<file path="config.mk">
export PLATFORM = ihp-sg13g2
export DESIGN_NAME = alu_req_arbiter
export DESIGN_NICKNAME = d
export VERILOG_FILES = /design/src/rtl/alu_ctrl_pkg.sv /design/src/rtl/rr_arbiter.sv /design/src/rtl/alu_req_arbiter.sv
export SDC_FILE = /design/constraint.sdc
export NUM_CORES = 1
export LEC_CHECK = 0
export BUFFER_PORTS_ARGS = -buffer_cell sg13g2_buf_2
export CAP_MARGIN = 20
export CORE_MARGIN = 20
export CORE_UTILIZATION = 47
export DETAILED_ROUTE_END_ITERATION = 12
export MAX_ROUTING_LAYER = Metal4
export PLACE_DENSITY = 0.91
export SLEW_MARGIN = 20
export SYNTH_ARGS = -nofsm -noshare
export SYNTH_HDL_FRONTEND = slang
export SYNTH_SLANG_ARGS = --single-unit
</file>
<file path="constraint.sdc">
create_clock -name clk -period 2.05 [get_ports clk]
set_input_delay 0.205 -clock clk [delete_from_list [all_inputs] [get_ports clk]]
set_output_delay 0.205 -clock clk [all_outputs]
set_load 0.02 [all_outputs]
</file>
<file path="src/rtl/alu_ctrl_pkg.sv">
// Shared opcode/state types and helpers for the ALU request arbiter.
package alu_ctrl_pkg;

  typedef enum logic [3:0] {
    OP_ADD = 4'b0000,
    OP_SUB = 4'b0001,
    OP_AND = 4'b0101,
    OP_OR  = 4'b0110,
    OP_XOR = 4'b0111
  } alu_op_e;

  typedef enum logic [1:0] {
    IDLE = 2'd0,
    EXEC = 2'd1,
    RESP = 2'd2
  } ctrl_state_e;

  localparam logic [15:0] ALU_ERR_RESULT = 16'hBAD1;

  function automatic logic op_supported(input logic [3:0] opcode);
    case (opcode)
      OP_ADD, OP_SUB, OP_AND, OP_OR, OP_XOR: return 1'b1;
      default:                               return 1'b0;
    endcase
  endfunction

endpackage

</file>
<file path="src/rtl/rr_arbiter.sv">
// Round-robin one-hot pick over req, lowest index at or after the pointer wins.
module rr_arbiter #(
  parameter int unsigned NUM_REQ = 4
) (
  input  logic                       clk,
  input  logic                       reset,
  input  logic [NUM_REQ-1:0]         req,
  input  logic                       advance,
  output logic [NUM_REQ-1:0]         gnt,
  output logic [$clog2(NUM_REQ)-1:0] gnt_idx
);

  localparam int unsigned IDX_W = $clog2(NUM_REQ);

  logic [IDX_W-1:0] ptr;
  logic [IDX_W-1:0] idx;
  logic             found;

  always_comb begin
    gnt     = '0;
    gnt_idx = '0;
    idx     = '0;
    found   = 1'b0;
    for (int unsigned i = 0; i < NUM_REQ; i++) begin
      idx = IDX_W'((32'(ptr) + i) % NUM_REQ);
      if (!found && req[idx]) begin
        found      = 1'b1;
        gnt_idx    = idx;
        gnt[idx]   = 1'b1;
      end
    end
  end

  // Pointer moves just past the winner on each accepted grant
  always_ff @(posedge clk or negedge reset) begin
    if (!reset) begin
      ptr <= '0;
    end else if (advance) begin
      ptr <= (gnt_idx == IDX_W'(NUM_REQ - 1)) ? '0 : gnt_idx + IDX_W'(1);
    end
  end

endmodule

</file>
<file path="src/rtl/alu_req_arbiter.sv">
// Shares one ALU between NUM_REQ valid/ready requesters, one operation in flight.
module alu_req_arbiter
  import alu_ctrl_pkg::*;
#(
  parameter int unsigned NUM_REQ     = 4,
  parameter int unsigned ALU_LATENCY = 1,
  parameter int unsigned DATA_W      = 16
) (
  input  logic                       clk,
  input  logic                       reset,
  input  logic [NUM_REQ-1:0]         req_valid,
  output logic [NUM_REQ-1:0]         req_ready,
  input  logic [NUM_REQ*4-1:0]       req_opcode,
  input  logic [NUM_REQ*DATA_W-1:0]  req_a,
  input  logic [NUM_REQ*DATA_W-1:0]  req_b,
  input  logic [NUM_REQ-1:0]         req_carry_in,
  output logic [NUM_REQ-1:0]         rsp_valid,
  input  logic [NUM_REQ-1:0]         rsp_ready,
  output logic [DATA_W-1:0]          rsp_result,
  output logic                       rsp_carry_out,
  output logic                       rsp_error,
  output logic [DATA_W-1:0]          alu_operand_a,
  output logic [DATA_W-1:0]          alu_operand_b,
  output logic [3:0]                 alu_opcode,
  output logic                       alu_carry_in,
  input  logic [DATA_W-1:0]          alu_result,
  input  logic                       alu_carry_out,
  output logic                       busy,
  output logic [$clog2(NUM_REQ)-1:0] grant_id
);

  localparam int unsigned IDX_W = $clog2(NUM_REQ);
  localparam int unsigned CNT_W = $clog2(ALU_LATENCY + 2);

  ctrl_state_e       state, state_n;
  logic [CNT_W-1:0]  cnt;
  logic [NUM_REQ-1:0] gnt;
  logic [IDX_W-1:0]  gnt_idx;
  logic [3:0]        sel_opcode;
  logic [DATA_W-1:0] sel_a, sel_b;
  logic              sel_cin, sel_ok;
  logic              accept, capture, rsp_done;

  rr_arbiter #(.NUM_REQ(NUM_REQ)) u_rr (
    .clk     (clk),
    .reset   (reset),
    .req     (req_valid),
    .advance (accept),
    .gnt     (gnt),
    .gnt_idx (gnt_idx)
  );

  assign sel_opcode = req_opcode[int'(gnt_idx)*4 +: 4];
  assign sel_a      = req_a[int'(gnt_idx)*DATA_W +: DATA_W];
  assign sel_b      = req_b[int'(gnt_idx)*DATA_W +: DATA_W];
  assign sel_cin    = req_carry_in[gnt_idx];
  assign sel_ok     = op_supported(sel_opcode);

  // Next state and control strobes; req_ready is the live arbitration result in IDLE
  always_comb begin
    state_n   = state;
    req_ready = '0;
    accept    = 1'b0;
    capture   = 1'b0;
    rsp_done  = 1'b0;
    case (state)
      IDLE: begin
        req_ready = gnt;
        accept    = |(req_valid & gnt);
        if (accept) state_n = sel_ok ? EXEC : RESP;
      end
      EXEC: begin
        if (cnt == CNT_W'(ALU_LATENCY)) begin
          capture = 1'b1;
          state_n = RESP;
        end
      end
      RESP: begin
        if (rsp_ready[grant_id]) begin
          rsp_done = 1'b1;
          state_n  = IDLE;
        end
      end
      default: state_n = IDLE;
    endcase
  end

  always_ff @(posedge clk or negedge reset) begin
    if (!reset) begin
      state         <= IDLE;
      cnt           <= '0;
      busy          <= 1'b0;
      grant_id      <= '0;
      alu_operand_a <= '0;
      alu_operand_b <= '0;
      alu_opcode    <= '0;
      alu_carry_in  <= 1'b0;
      rsp_valid     <= '0;
      rsp_result    <= '0;
      rsp_carry_out <= 1'b0;
      rsp_error     <= 1'b0;
    end else begin
      state <= state_n;
      busy  <= (state_n != IDLE);
      if (state == EXEC) cnt <= cnt + CNT_W'(1);
      if (accept) begin
        grant_id <= gnt_idx;
        cnt      <= '0;
        if (sel_ok) begin
          alu_operand_a <= sel_a;
          alu_operand_b <= sel_b;
          alu_opcode    <= sel_opcode;
          alu_carry_in  <= sel_cin;
        end else begin
          // Unsupported opcode bypasses the ALU and answers next cycle
          rsp_result    <= DATA_W'(ALU_ERR_RESULT);
          rsp_carry_out <= 1'b0;
          rsp_error     <= 1'b1;
          rsp_valid     <= gnt;
        end
      end
      if (capture) begin
        rsp_result    <= alu_result;
        rsp_carry_out <= alu_carry_out;
        rsp_error     <= 1'b0;
        rsp_valid     <= NUM_REQ'(1) << grant_id;
      end
      if (rsp_done) rsp_valid <= '0;
    end
  end

endmodule
</file>
==> results.toml, run 1 <==
[status]
status = "finished with violations"
violations = "fanout limit"

[sta]
hold_viol = 0
drv_fanout = 1
period_needed_ps = 1912
setup_viol = 0
clock_skew_ps = 3.545
fin_crit_sh_pct = 93.26
tightest_slew_ps = 321.4
worst_hold_slack_ps = 43.21
fmax_mhz = 523.1
finalSetupTns_ps = 0
rsz0062_at_grt = "no"
slew_headroom_pct = 87.18
slew_violations = 0

[critical_path]
cp.arrival_ps = 2120
start_kind = "register"
path_class = "register to register"
end_kind = "register"
critPathSlowestCell = "mux4_1"
worstPathCellList = "nor2b_2, nand3_1, nand4_1, buf_2, mux4_1, nor3_2, nand3b_1, buf_4, buf_4, mux2_1"
cp.required_ps = 2260
critPathTopFamily = "simple AND/OR/NAND/NOR gates"
critPathMaxFanout = 8
cp_slowest_stage_delay_ps = 320
cp_common_cell = "buf_4"
path_buf_inv = 3

[route]
routed-wl-metal3_um = 8498
firstDrtPassIters = 4
drc = 0
metal4WireLength_um = 402
drt_iter0_markers = 197
vias = 3357
finalWirelength_um = 19520
wl_per_cell_um = 33.54
drt-metal2-wl_um = 10620
ant_nets = 0
avgViaCountPerCell = 5.768

[synthesis]
synth_cell_type_count = 27
syn-num-nets = 475
yosysTopAreaCell = "dfrbpq_1"
postSynthCellCount = 300
synth_area_leaders = "dfrbpq_1 (47%), mux4_1 (20%), mux2_1 (9.2%), buf_16 (2.6%), a21o_1 (2.0%)"
synth_warnings = 1
synth_top_area_share_pct = 46.98
synth_area_sq_um = 7091
synth_area_per_cell_sq_um = 23.64
yosysSeqAreaShare_pct = 46.98
synth-seq-cells = 68

[cells_and_area]
areaGrowthSynthToFinish_pct = 35.13
stdcell_count = 582
n_antenna_cell = 0
fin_nets = 747
drive_gt1_share_pct = 46.74
final_area_sq_um = 9582
fillers = 702

[cts]
clock_latency_ps = 330
cts-root-buf = "buf_4"
cts_buffer_depth = 2
cts_resized = 0
htreeDepth = 4
cts.sinks = 68
cts_setup_buffers = 0
cts_tree = "built"
holdBufCountCts = 0
numCtsBuffers = 17
path_clk_slew_ps = 30

[pwr]
intPower_mw = 4.701
ir_drop_mv = 5.737
powerDensity_nw_per_um2 = 685.8
power_mw = 6.571
swShare_pct = 28.45
pwr-share-comb_pct = 41.5
p_sw_mw = 1.870
seq_power_share_pct = 43.5
pwr-share-clk_pct = 15.0
p_leak_nw = 369.5

[placed_design]
place_area_sq_um = 9117
dp_hpwl_um = 16840
port_buffers = 240
place_congestion = 0.8299
dp.cells = 553

[global_route]
track_usage_pct = 13.65
grt_pass1_wl_um = 28450
grt_antenna_before_repair = 0
grt_pass1_vias = 3663
grt_max_degree = 17
overflow = 0

[run]
maxCapViolCount = 0

[die]
rows = 31
nWellTaps = 0
ios = 241
initial_utilization_pct = 49.44
core_sq_um = 14340
chipHeight_um = 162.8
die_w_um = 162.8
die-area_sq_um = 26510

[worst_hold_path]
hold_class = "primary input to register"
synthesized netlist by cell type:
cell type  instances
a21oi_2            1
buf_4              4
nor2b_1            4
nand4_1            1
and2_1            12
a221oi_1           9
mux4_1            38
nor2_1            10
or2_1              4
nand2b_1          10
a22oi_1            9
nor2b_2            1
buf_2              3
nor3_2             1
nand2_1            8
buf_1             12
mux2_1            36
a21oi_1            8
and3_2             1
nand3b_1           1
buf_16             4
buf_8              5
o21ai_1           11
inv_1             25
dfrbpq_1          68
nand3_1            3
a21o_1            11
cells in the final DEF (no fill, tap or decap), drive strengths merged:
cell type  instances
nand3              3
nor2b              5
nor2              10
nand3b             1
and2              12
a22oi              9
nand2b            10
a21o              11
or2                4
o21ai             11
a221oi             9
and3               1
dfrbpq            68
mux4              38
buf              298
inv               37
nand4              1
nand2              8
nor3               1
mux2              36
a21oi              9
state kept, by name, indices dropped and copies added (netlist names):
register and count:
u_rr.ptr 2, rsp_valid 4, alu_operand_b 16, rsp_result 16, alu_operand_a 16, cnt 2
grant_id 2, alu_carry_in 1, rsp_error 1, busy 1, alu_opcode 4, rsp_carry_out 1
state 2
final timing paths:
kind,startpoint,end,depth (start not counted),slack (ps)
max,u_rr.ptr[0]$_DFFE_PN0P_,alu_operand_b[12]$_DFFE_PN0P_,10,140
min,alu_result[0],rsp_result[0]$_DFFE_PN0P_,3,40
max reg2reg,u_rr.ptr[0]$_DFFE_PN0P_,alu_operand_b[12]$_DFFE_PN0P_,10,140
min reg2reg,alu_opcode[3]$_DFFE_PN0P_,alu_opcode[3]$_DFFE_PN0P_,1,280
max in group asynchronous,reset,alu_operand_b[8]$_DFFE_PN0P_,3,1410
min in group asynchronous,reset,u_rr.ptr[1]$_DFFE_PN0P_,1,130
logic make-up (layout without fill, tap and decap cells):
kind of cell | Yosys count | in the layout | share of synthesized area, %
buffers and inverters | 53 | 335 | 8.573
muxes | 74 | 74 | 29.63
and+or+nand+nor | 56 | 56 | 6.986
AOI/OAI and AO/OA | 49 | 49 | 7.826
DFF | 68 | 68 | 46.98
worst register-to-register path: cells and delay by family, from the launching register on:
kind	cells	stage delay, ps
simple gates	5	590
mux	2	480
buf+inv	3	470
flops	1	250
per-layer routing:
layer | GRT usage (%) | vias to the layer above | part of all wire [%]
Metal1 | - | 1751 | -
Metal2 | 25.14 | 1535 | 54
Metal5 | - | - | 0
Metal3 | 15.30 | 71 | 44
Metal4 | 0 | 0 | 2.1
power by group through the flow:
stage	Clock, mW	Sequential, mW	Combinational (mW)
after global routing	1.06	2.92	2.91
after CTS	1.00	2.87	2.74
after floorplan	0	3.11	1.82
after detailed placement	0	2.88	2.73
after global placement	0	2.86	2.65
final	0.984	2.86	2.73
area by class of cell:
cell class / instances / area [sq um] / area share [%]
Timing Repair Buffer: 281 / 2502 / 26.11
Clock inverter: 12 / 65.32 / 0.6817
Clock buffer: 17 / 391.9 / 4.090
Inverter: 25 / 136.1 / 1.420
Multi-Input combinational cell: 179 / 3153 / 32.91
Sequential cell: 68 / 3333 / 34.79
per-stage QoR:
| step | util (%) | setup slack, ps |
|---|---|---|
| floorplan | - | 377.6 |
| global placement | 63.57 | 162.3 |
| detailed placement | 63.57 | 79.93 |
| CTS | 66.76 | 74.98 |
| global route | 66.81 | 4.733 |
| finish | 66.81 | 138.2 |
No activity file was read; power rests on OpenSTA's default activity.
==> inputs of run 2 (changes only) <==
--- a/config.mk
+++ b/config.mk
@@ -5,13 +5,14 @@
 export SDC_FILE = /design/constraint.sdc
 export NUM_CORES = 1
 export LEC_CHECK = 0
+export ABC_AREA = 1
 export BUFFER_PORTS_ARGS = -buffer_cell sg13g2_buf_2
 export CAP_MARGIN = 20
 export CORE_MARGIN = 20
-export CORE_UTILIZATION = 47
+export CORE_UTILIZATION = 53
 export DETAILED_ROUTE_END_ITERATION = 12
 export MAX_ROUTING_LAYER = Metal4
-export PLACE_DENSITY = 0.91
+export PLACE_DENSITY = 0.95
 export SLEW_MARGIN = 20
 export SYNTH_ARGS = -nofsm -noshare
 export SYNTH_HDL_FRONTEND = slang
==> constraint.sdc (replaced) <==
create_clock -name clk -period 2.2 [get_ports clk]
set_input_delay 0.33 -clock clk [delete_from_list [all_inputs] [get_ports clk]]
set_output_delay 0.33 -clock clk [all_outputs]
set_load 0.02 [all_outputs]
==> results.toml, run 2 <==
[status]
status = "finished with violations"
violations = "fanout limit"

[global_route]
grt_max_degree = 17
overflow = 0
track_usage_pct = 16.82
grt_pass1_wl_um = 36240
grt_pass1_vias = 5115
grt_antenna_before_repair = 0

[synthesis]
syn-num-nets = 749
synth_top_area_share_pct = 41.13
synth_compound_area_share_pct = 12.74
synth_area_sq_um = 8099
synth_commonest_cells = "o21ai_1 (87), nand2b_1 (70), nand3_1 (70)"
synth_cell_type_count = 26
synth_area_leaders = "dfrbpq_1 (41%), o21ai_1 (9.7%), nand2b_1 (7.8%), nand3_1 (7.8%), mux2_1 (7.4%)"
synth_warnings = 1
yosysMostFrequentCell = "o21ai_1"
postSynthCellCount = 574
yosysSeqAreaShare_pct = 41.13
yosysTopAreaCell = "dfrbpq_1"
yosys.area_share.simple_pct = 29.39
synth.area.mux_share_pct = 7.393
synth_flop_cell = "dfrbpq_1"
synth-seq-cells = 68
synth_comb_area_leader = "simple AND/OR/NAND/NOR gates"
synth_area_per_cell_sq_um = 14.11
synth_xor_xnor_area_share_pct = 0.1792

[critical_path]
rrSetupSlack_ps = 50
worstPathCellList = "buf_8, inv_8, nand2_2, nand2_2, nand2_1, nand2_2, nor2_2, nand3_1, nand3_1, nand2_2, nand2_2, buf_8, buf_8, nand2b_1, nand3_1, nand2_1, a21oi_2, nand3_1, buf_4, buf_16, buf_8, mux2_1"
cp_common_cell = "nand2_2"
start_kind = "register"
end_kind = "register"
critPathSlowestCell = "dfrbpq_2"
r2r_cells = 22
critPathMaxFanout = 8
cp_slowest_stage_delay_ps = 200
r2r_end = "alu_operand_b[7]$_DFFE_PN0P_"
cp.required_ps = 2410
crit_path_start = "u_rr.ptr[0]$_DFFE_PN0P_"
cp.arrival_ps = 2360
cp-endpoint = "alu_operand_b[7]$_DFFE_PN0P_"
path_class = "register to register"
reg2reg_from = "u_rr.ptr[0]$_DFFE_PN0P_"

[sta]
fmax_mhz = 465.8
slew_violations = 0
hold_viol = 0
fin_crit_sh_pct = 97.59
rsz0062_at_grt = "yes"
slew_headroom_pct = 90.52
drv_fanout = 1
clock_skew_ps = 2.505
period_needed_ps = 2147
tightest_slew_ps = 237.6
setup_viol = 0
setup_slack_ps = 53.03

[cts]
cts_buffer_depth = 2
htreeDepth = 4
numCtsBuffers = 17
clock_latency_ps = 330
cts.sinks = 68
cts_tree = "built"
path_clk_slew_ps = 30
cts-root-buf = "buf_4"

[cells_and_area]
stdcell_count = 896
n_antenna_cell = 0
final_area_sq_um = 11320
areaGrowthSynthToFinish_pct = 39.72
mostFrequentLayoutCell = "buf_2"
top_regs = "alu_operand_a (16), alu_operand_b (16), rsp_result (16)"
final_cell_mix = "buf_2 (255), o21ai_1 (87), nand3_1 (70), nand2b_1 (70), dfrbpq_1 (66)"
drive_gt1_share_pct = 37.05
fin_nets = 1061

[placed_design]
dp.cells = 848
port_buffers = 240
pre_cts_slack_ps = -117.5
place_area_sq_um = 10440
place_congestion = 0.7426
dp_hpwl_um = 20630

[route]
wl_per_cell_um = 28.42
finalWirelength_um = 25460
routed-wl-metal3_um = 10990
avgViaCountPerCell = 5.865
metal4WireLength_um = 1830
drt-metal2-wl_um = 12650
ant_nets = 0
drc = 0
drt_iter0_markers = 356
firstDrtPassIters = 5
vias = 5255

[die]
initial_utilization_pct = 56.03
nWellTaps = 0
ios = 241
die_w_um = 163.6
rows = 31
die-area_sq_um = 26770
chipHeight_um = 163.6
core_sq_um = 14460

[worst_hold_path]
hold_class = "primary input to register"

[run]
maxCapViolCount = 0
run 2: changes by cell type after synthesis, moves of 5 or more:
cell	previous run	this run
nand3_1	3	70
o21ai_1	11	87
buf_1	12	21
nand2b_1	10	70
mux4_1	38	0
nand2_1	8	53
inv_2	0	5
a21o_1	11	1
nand4_1	1	6
nor2_1	10	49
nand2_2	0	20
inv_1	25	42
and2_1	12	1
a221oi_1	9	0
run 2: cell families after synthesis:
| family | Yosys count |
|---|---|
| mux | 33 |
| compound gates | 110 |
| flops | 68 |
| simple gates | 276 |
| xor+xnor | 1 |
| buf+inv | 86 |
run 2: how the worst min path moves through the flow:
stage,start,endpoint,slack [ps],depth (start not counted)
floorplan,cnt[0]$_DFFE_PN0P_,cnt[0]$_DFFE_PN0P_,280,1
global placement,alu_opcode[3]$_DFFE_PN0P_,alu_opcode[3]$_DFFE_PN0P_,270,1
detailed placement,alu_opcode[3]$_DFFE_PN0P_,alu_opcode[3]$_DFFE_PN0P_,260,1
CTS,alu_result[7],rsp_result[7]$_DFFE_PN0P_,150,3
global route,alu_result[2],rsp_result[2]$_DFFE_PN0P_,150,3
finish,alu_result[10],rsp_result[10]$_DFFE_PN0P_,160,3
run 2: area by class of cell:
type / instances / area [sq um]
Multi-Input combinational cell: 420 / 4061
Clock inverter: 12 / 65.32
Inverter: 49 / 297.6
Clock buffer: 17 / 391.9
Sequential cell: 68 / 3335
Fill cell: 604 / 3139
Timing Repair Buffer: 330 / 3166
run 2: worst max-delay path: cells and delay by family, from the launching register on:
kind	cells	cell delay [ps]
compound gates	1	80
simple gates	13	990
flops	1	200
mux	1	150
buf+inv	7	610
run 2: repair_timing:
action | 4_1_cts | 5_1_grt
pin swaps | 3 | 15
setup buffers | 2 | 18
hold buffers | 0 | 0
gates resized for setup | 9 | 41
endpoints found under the hold margin | 0 | 0
endpoints found under the setup margin | 29 | 64
run 2: routing by layer:
metal | global-route usage, % | vias up | part of all wire (%)
Metal2 | 31.16 | 2388 | 50
Metal4 | 0.8903 | 0 | 7.2
Metal3 | 18.05 | 275 | 43
Metal5 | - | - | 0
Metal1 | - | 2592 | -
run 2: metrics by stage:
step           utilization [%]  TNS (ps)  hold WS, ps
2_1_floorplan                -         0        278.1
3_3_place_gp             72.25         0        266.5
3_5_place_dp             72.25     -2175        264.5
4_1_cts                  75.66         0        151.2
5_1_grt                  78.29     -1422        147.0
6_report                 78.29         0        163.4
Power of run 2 is left out: the tool's default activity adds up to more than one toggle a clock period on the data nets, which glitch-free logic cannot reach.
==> inputs of run 3 (changes only) <==
--- a/config.mk
+++ b/config.mk
@@ -6,7 +6,7 @@
 export NUM_CORES = 1
 export LEC_CHECK = 0
 export ABC_AREA = 1
-export BUFFER_PORTS_ARGS = -buffer_cell sg13g2_buf_2
+export BUFFER_PORTS_ARGS = -buffer_cell sg13g2_buf_4
 export CAP_MARGIN = 20
 export CORE_MARGIN = 20
 export CORE_UTILIZATION = 53
==> constraint.sdc (replaced) <==
create_clock -name clk -period 2.78 [get_ports clk]
set_input_delay 0.417 -clock clk [delete_from_list [all_inputs] [get_ports clk]]
set_output_delay 0.417 -clock clk [all_outputs]
set_load 0.02 [all_outputs]
==> results.toml, run 3 (same netlist as run 2, synthesis figures left out) <==
[critical_path]
path_depth = 19
cp-endpoint = "alu_operand_a[6]$_DFFE_PN0P_"
start_kind = "register"
end_kind = "register"
critPathSlowestCell = "dfrbpq_1"
r2r_end = "alu_operand_a[6]$_DFFE_PN0P_"
cp.arrival_ps = 2760
r2r_cells = 19
path_buf_inv = 4
critPathMaxFanout = 8
crit_path_start = "u_rr.ptr[0]$_DFFE_PN0P_"
rrSetupSlack_ps = 240
cp_slowest_stage_delay_ps = 290
critPathTopFamily = "simple AND/OR/NAND/NOR gates"
reg2reg_from = "u_rr.ptr[0]$_DFFE_PN0P_"
worstPathCellList = "buf_1, nand2_2, nand2_2, nand2_1, nand2_2, nor2_2, nand3_1, nand2_1, nor2_2, buf_1, nand3_1, nand2_1, nand2_1, nand2_1, nand3_1, nand3_1, buf_2, buf_1, mux2_1"
cp_common_cell = "nand2_1"
path_class = "register to register"
cp.required_ps = 3000

[global_route]
grt_max_degree = 17
grt_pass1_vias = 5187
overflow = 0
grt_pass1_wl_um = 38430
track_usage_pct = 18.08
grt_antenna_before_repair = 0

[cells_and_area]
final_cell_mix = "buf_4 (241), o21ai_1 (87), nand3_1 (70), nand2b_1 (70), dfrbpq_1 (68)"
top_regs = "alu_operand_a (16), alu_operand_b (16), rsp_result (16)"
fillers = 520
multi_input_area_sq_um = 4026
areaGrowthSynthToFinish_pct = 48.57
drive_gt1_share_pct = 33.79
n_antenna_cell = 0
stdcell_count = 867
fin_nets = 1032
register_area_sq_um = 3331
mostFrequentLayoutCell = "buf_4"

[cts]
path_clk_slew_ps = 30
cts-root-buf = "buf_4"
cts.sinks = 68
clock_latency_ps = 340
numCtsBuffers = 17
cts_buffer_depth = 2
holdBufCountCts = 0
htreeDepth = 4
cts_tree = "built"

[placed_design]
dp.cells = 838
pre_cts_slack_ps = 282.5
place_congestion = 0.7330
dp_hpwl_um = 21660
port_buffers = 240

[route]
ant_nets = 0
wl_per_cell_um = 30.38
drt_iter0_markers = 451
vias = 5269
avgViaCountPerCell = 6.077
firstDrtPassIters = 4
finalWirelength_um = 26340
drc = 0

[sta]
tightest_slew_ps = 273.1
hold_viol = 0
finalSetupTns_ps = 0
fmax_mhz = 393.6
fin_crit_sh_pct = 91.40
period_needed_ps = 2541
rsz0062_at_grt = "no"
slew_violations = 0
slew_headroom_pct = 89.11
drv_fanout = 1
setup_slack_ps = 239.0
worst_hold_slack_ps = 242.5
clock_skew_ps = 6.746
setup_viol = 0

[die]
chipHeight_um = 163.6
core_sq_um = 14460
nWellTaps = 0
initial_utilization_pct = 56.03
die-area_sq_um = 26770
die_w_um = 163.6
ios = 241
rows = 31

[worst_hold_path]
hold_class = "primary input to register"

[status]
status = "finished with violations"
violations = "fanout limit"

[run]
maxCapViolCount = 0
==> run 3: changes by cell type in the layout (fill, tap and decap cells not counted), moves of 2 or more <==
cell      previous run  this run
a21oi_1              7         9
a21oi_2              4         2
buf_16               3         0
buf_2              255         3
buf_4                3       241
buf_8               27        16
dfrbpq_1            66        68
dfrbpq_2             2         0
nand2_1             47        53
nand2_2             26        20
==> run 3: layout make-up <==
type                       count  area share [%]
multi-input combinational    420           33.46
clock buffer                  17           3.257
clock inverter                12          0.5428
inverter                      49           2.382
timing repair buffer         301           32.67
sequential                    68           27.68
==> run 3: what timing repair did <==
item                       CTS  global route
setup buffers                0             0
resized for setup            0             1
setup endpoints to repair    0             1
==> run 3: worst register-to-register path: stages, from the launching register on <==
cell,delay [ps]
dfrbpq_1,290
buf_1,220
nand2_2,100
nand2_2,50
nand2_1,80
nand2_2,70
nor2_2,70
nand3_1,50
nand2_1,70
nor2_2,110
buf_1,180
nand3_1,150
nand2_1,70
nand2_1,50
nand2_1,40
nand3_1,120
nand3_1,80
buf_2,160
buf_1,240
mux2_1,210
==> run 3: through the flow <==
stage                     utilization (%)  cell area (sq um)
final                               83.24              12030
after global placement              80.07              11570
after CTS                           83.23              12030
after global routing                83.24              12030
after floorplan                         -               8099
after detailed placement            80.07              11570
==> run 3: how the worst min path moves through the flow <==
stage	slack (ps)	cells past startpoint	to	from
CTS	230	3	rsp_carry_out$_DFFE_PN0P_	alu_carry_out
floorplan	280	1	cnt[0]$_DFFE_PN0P_	cnt[0]$_DFFE_PN0P_
finish	240	3	rsp_carry_out$_DFFE_PN0P_	alu_carry_out
global placement	270	1	alu_opcode[3]$_DFFE_PN0P_	alu_opcode[3]$_DFFE_PN0P_
detailed placement	270	1	alu_opcode[3]$_DFFE_PN0P_	alu_opcode[3]$_DFFE_PN0P_
global route	220	3	rsp_result[8]$_DFFE_PN0P_	alu_result[8]
==> run 3: layer usage <==
layer / global-route usage, % / vias up / routed length, um
Metal5: - / - / 0
Metal1: - / 2533 / -
Metal2: 33.78 / 2466 / 13400
Metal3: 19.31 / 270 / 11480
Metal4: 0.7704 / 0 / 1449
Power of run 3 is left out for the same reason.
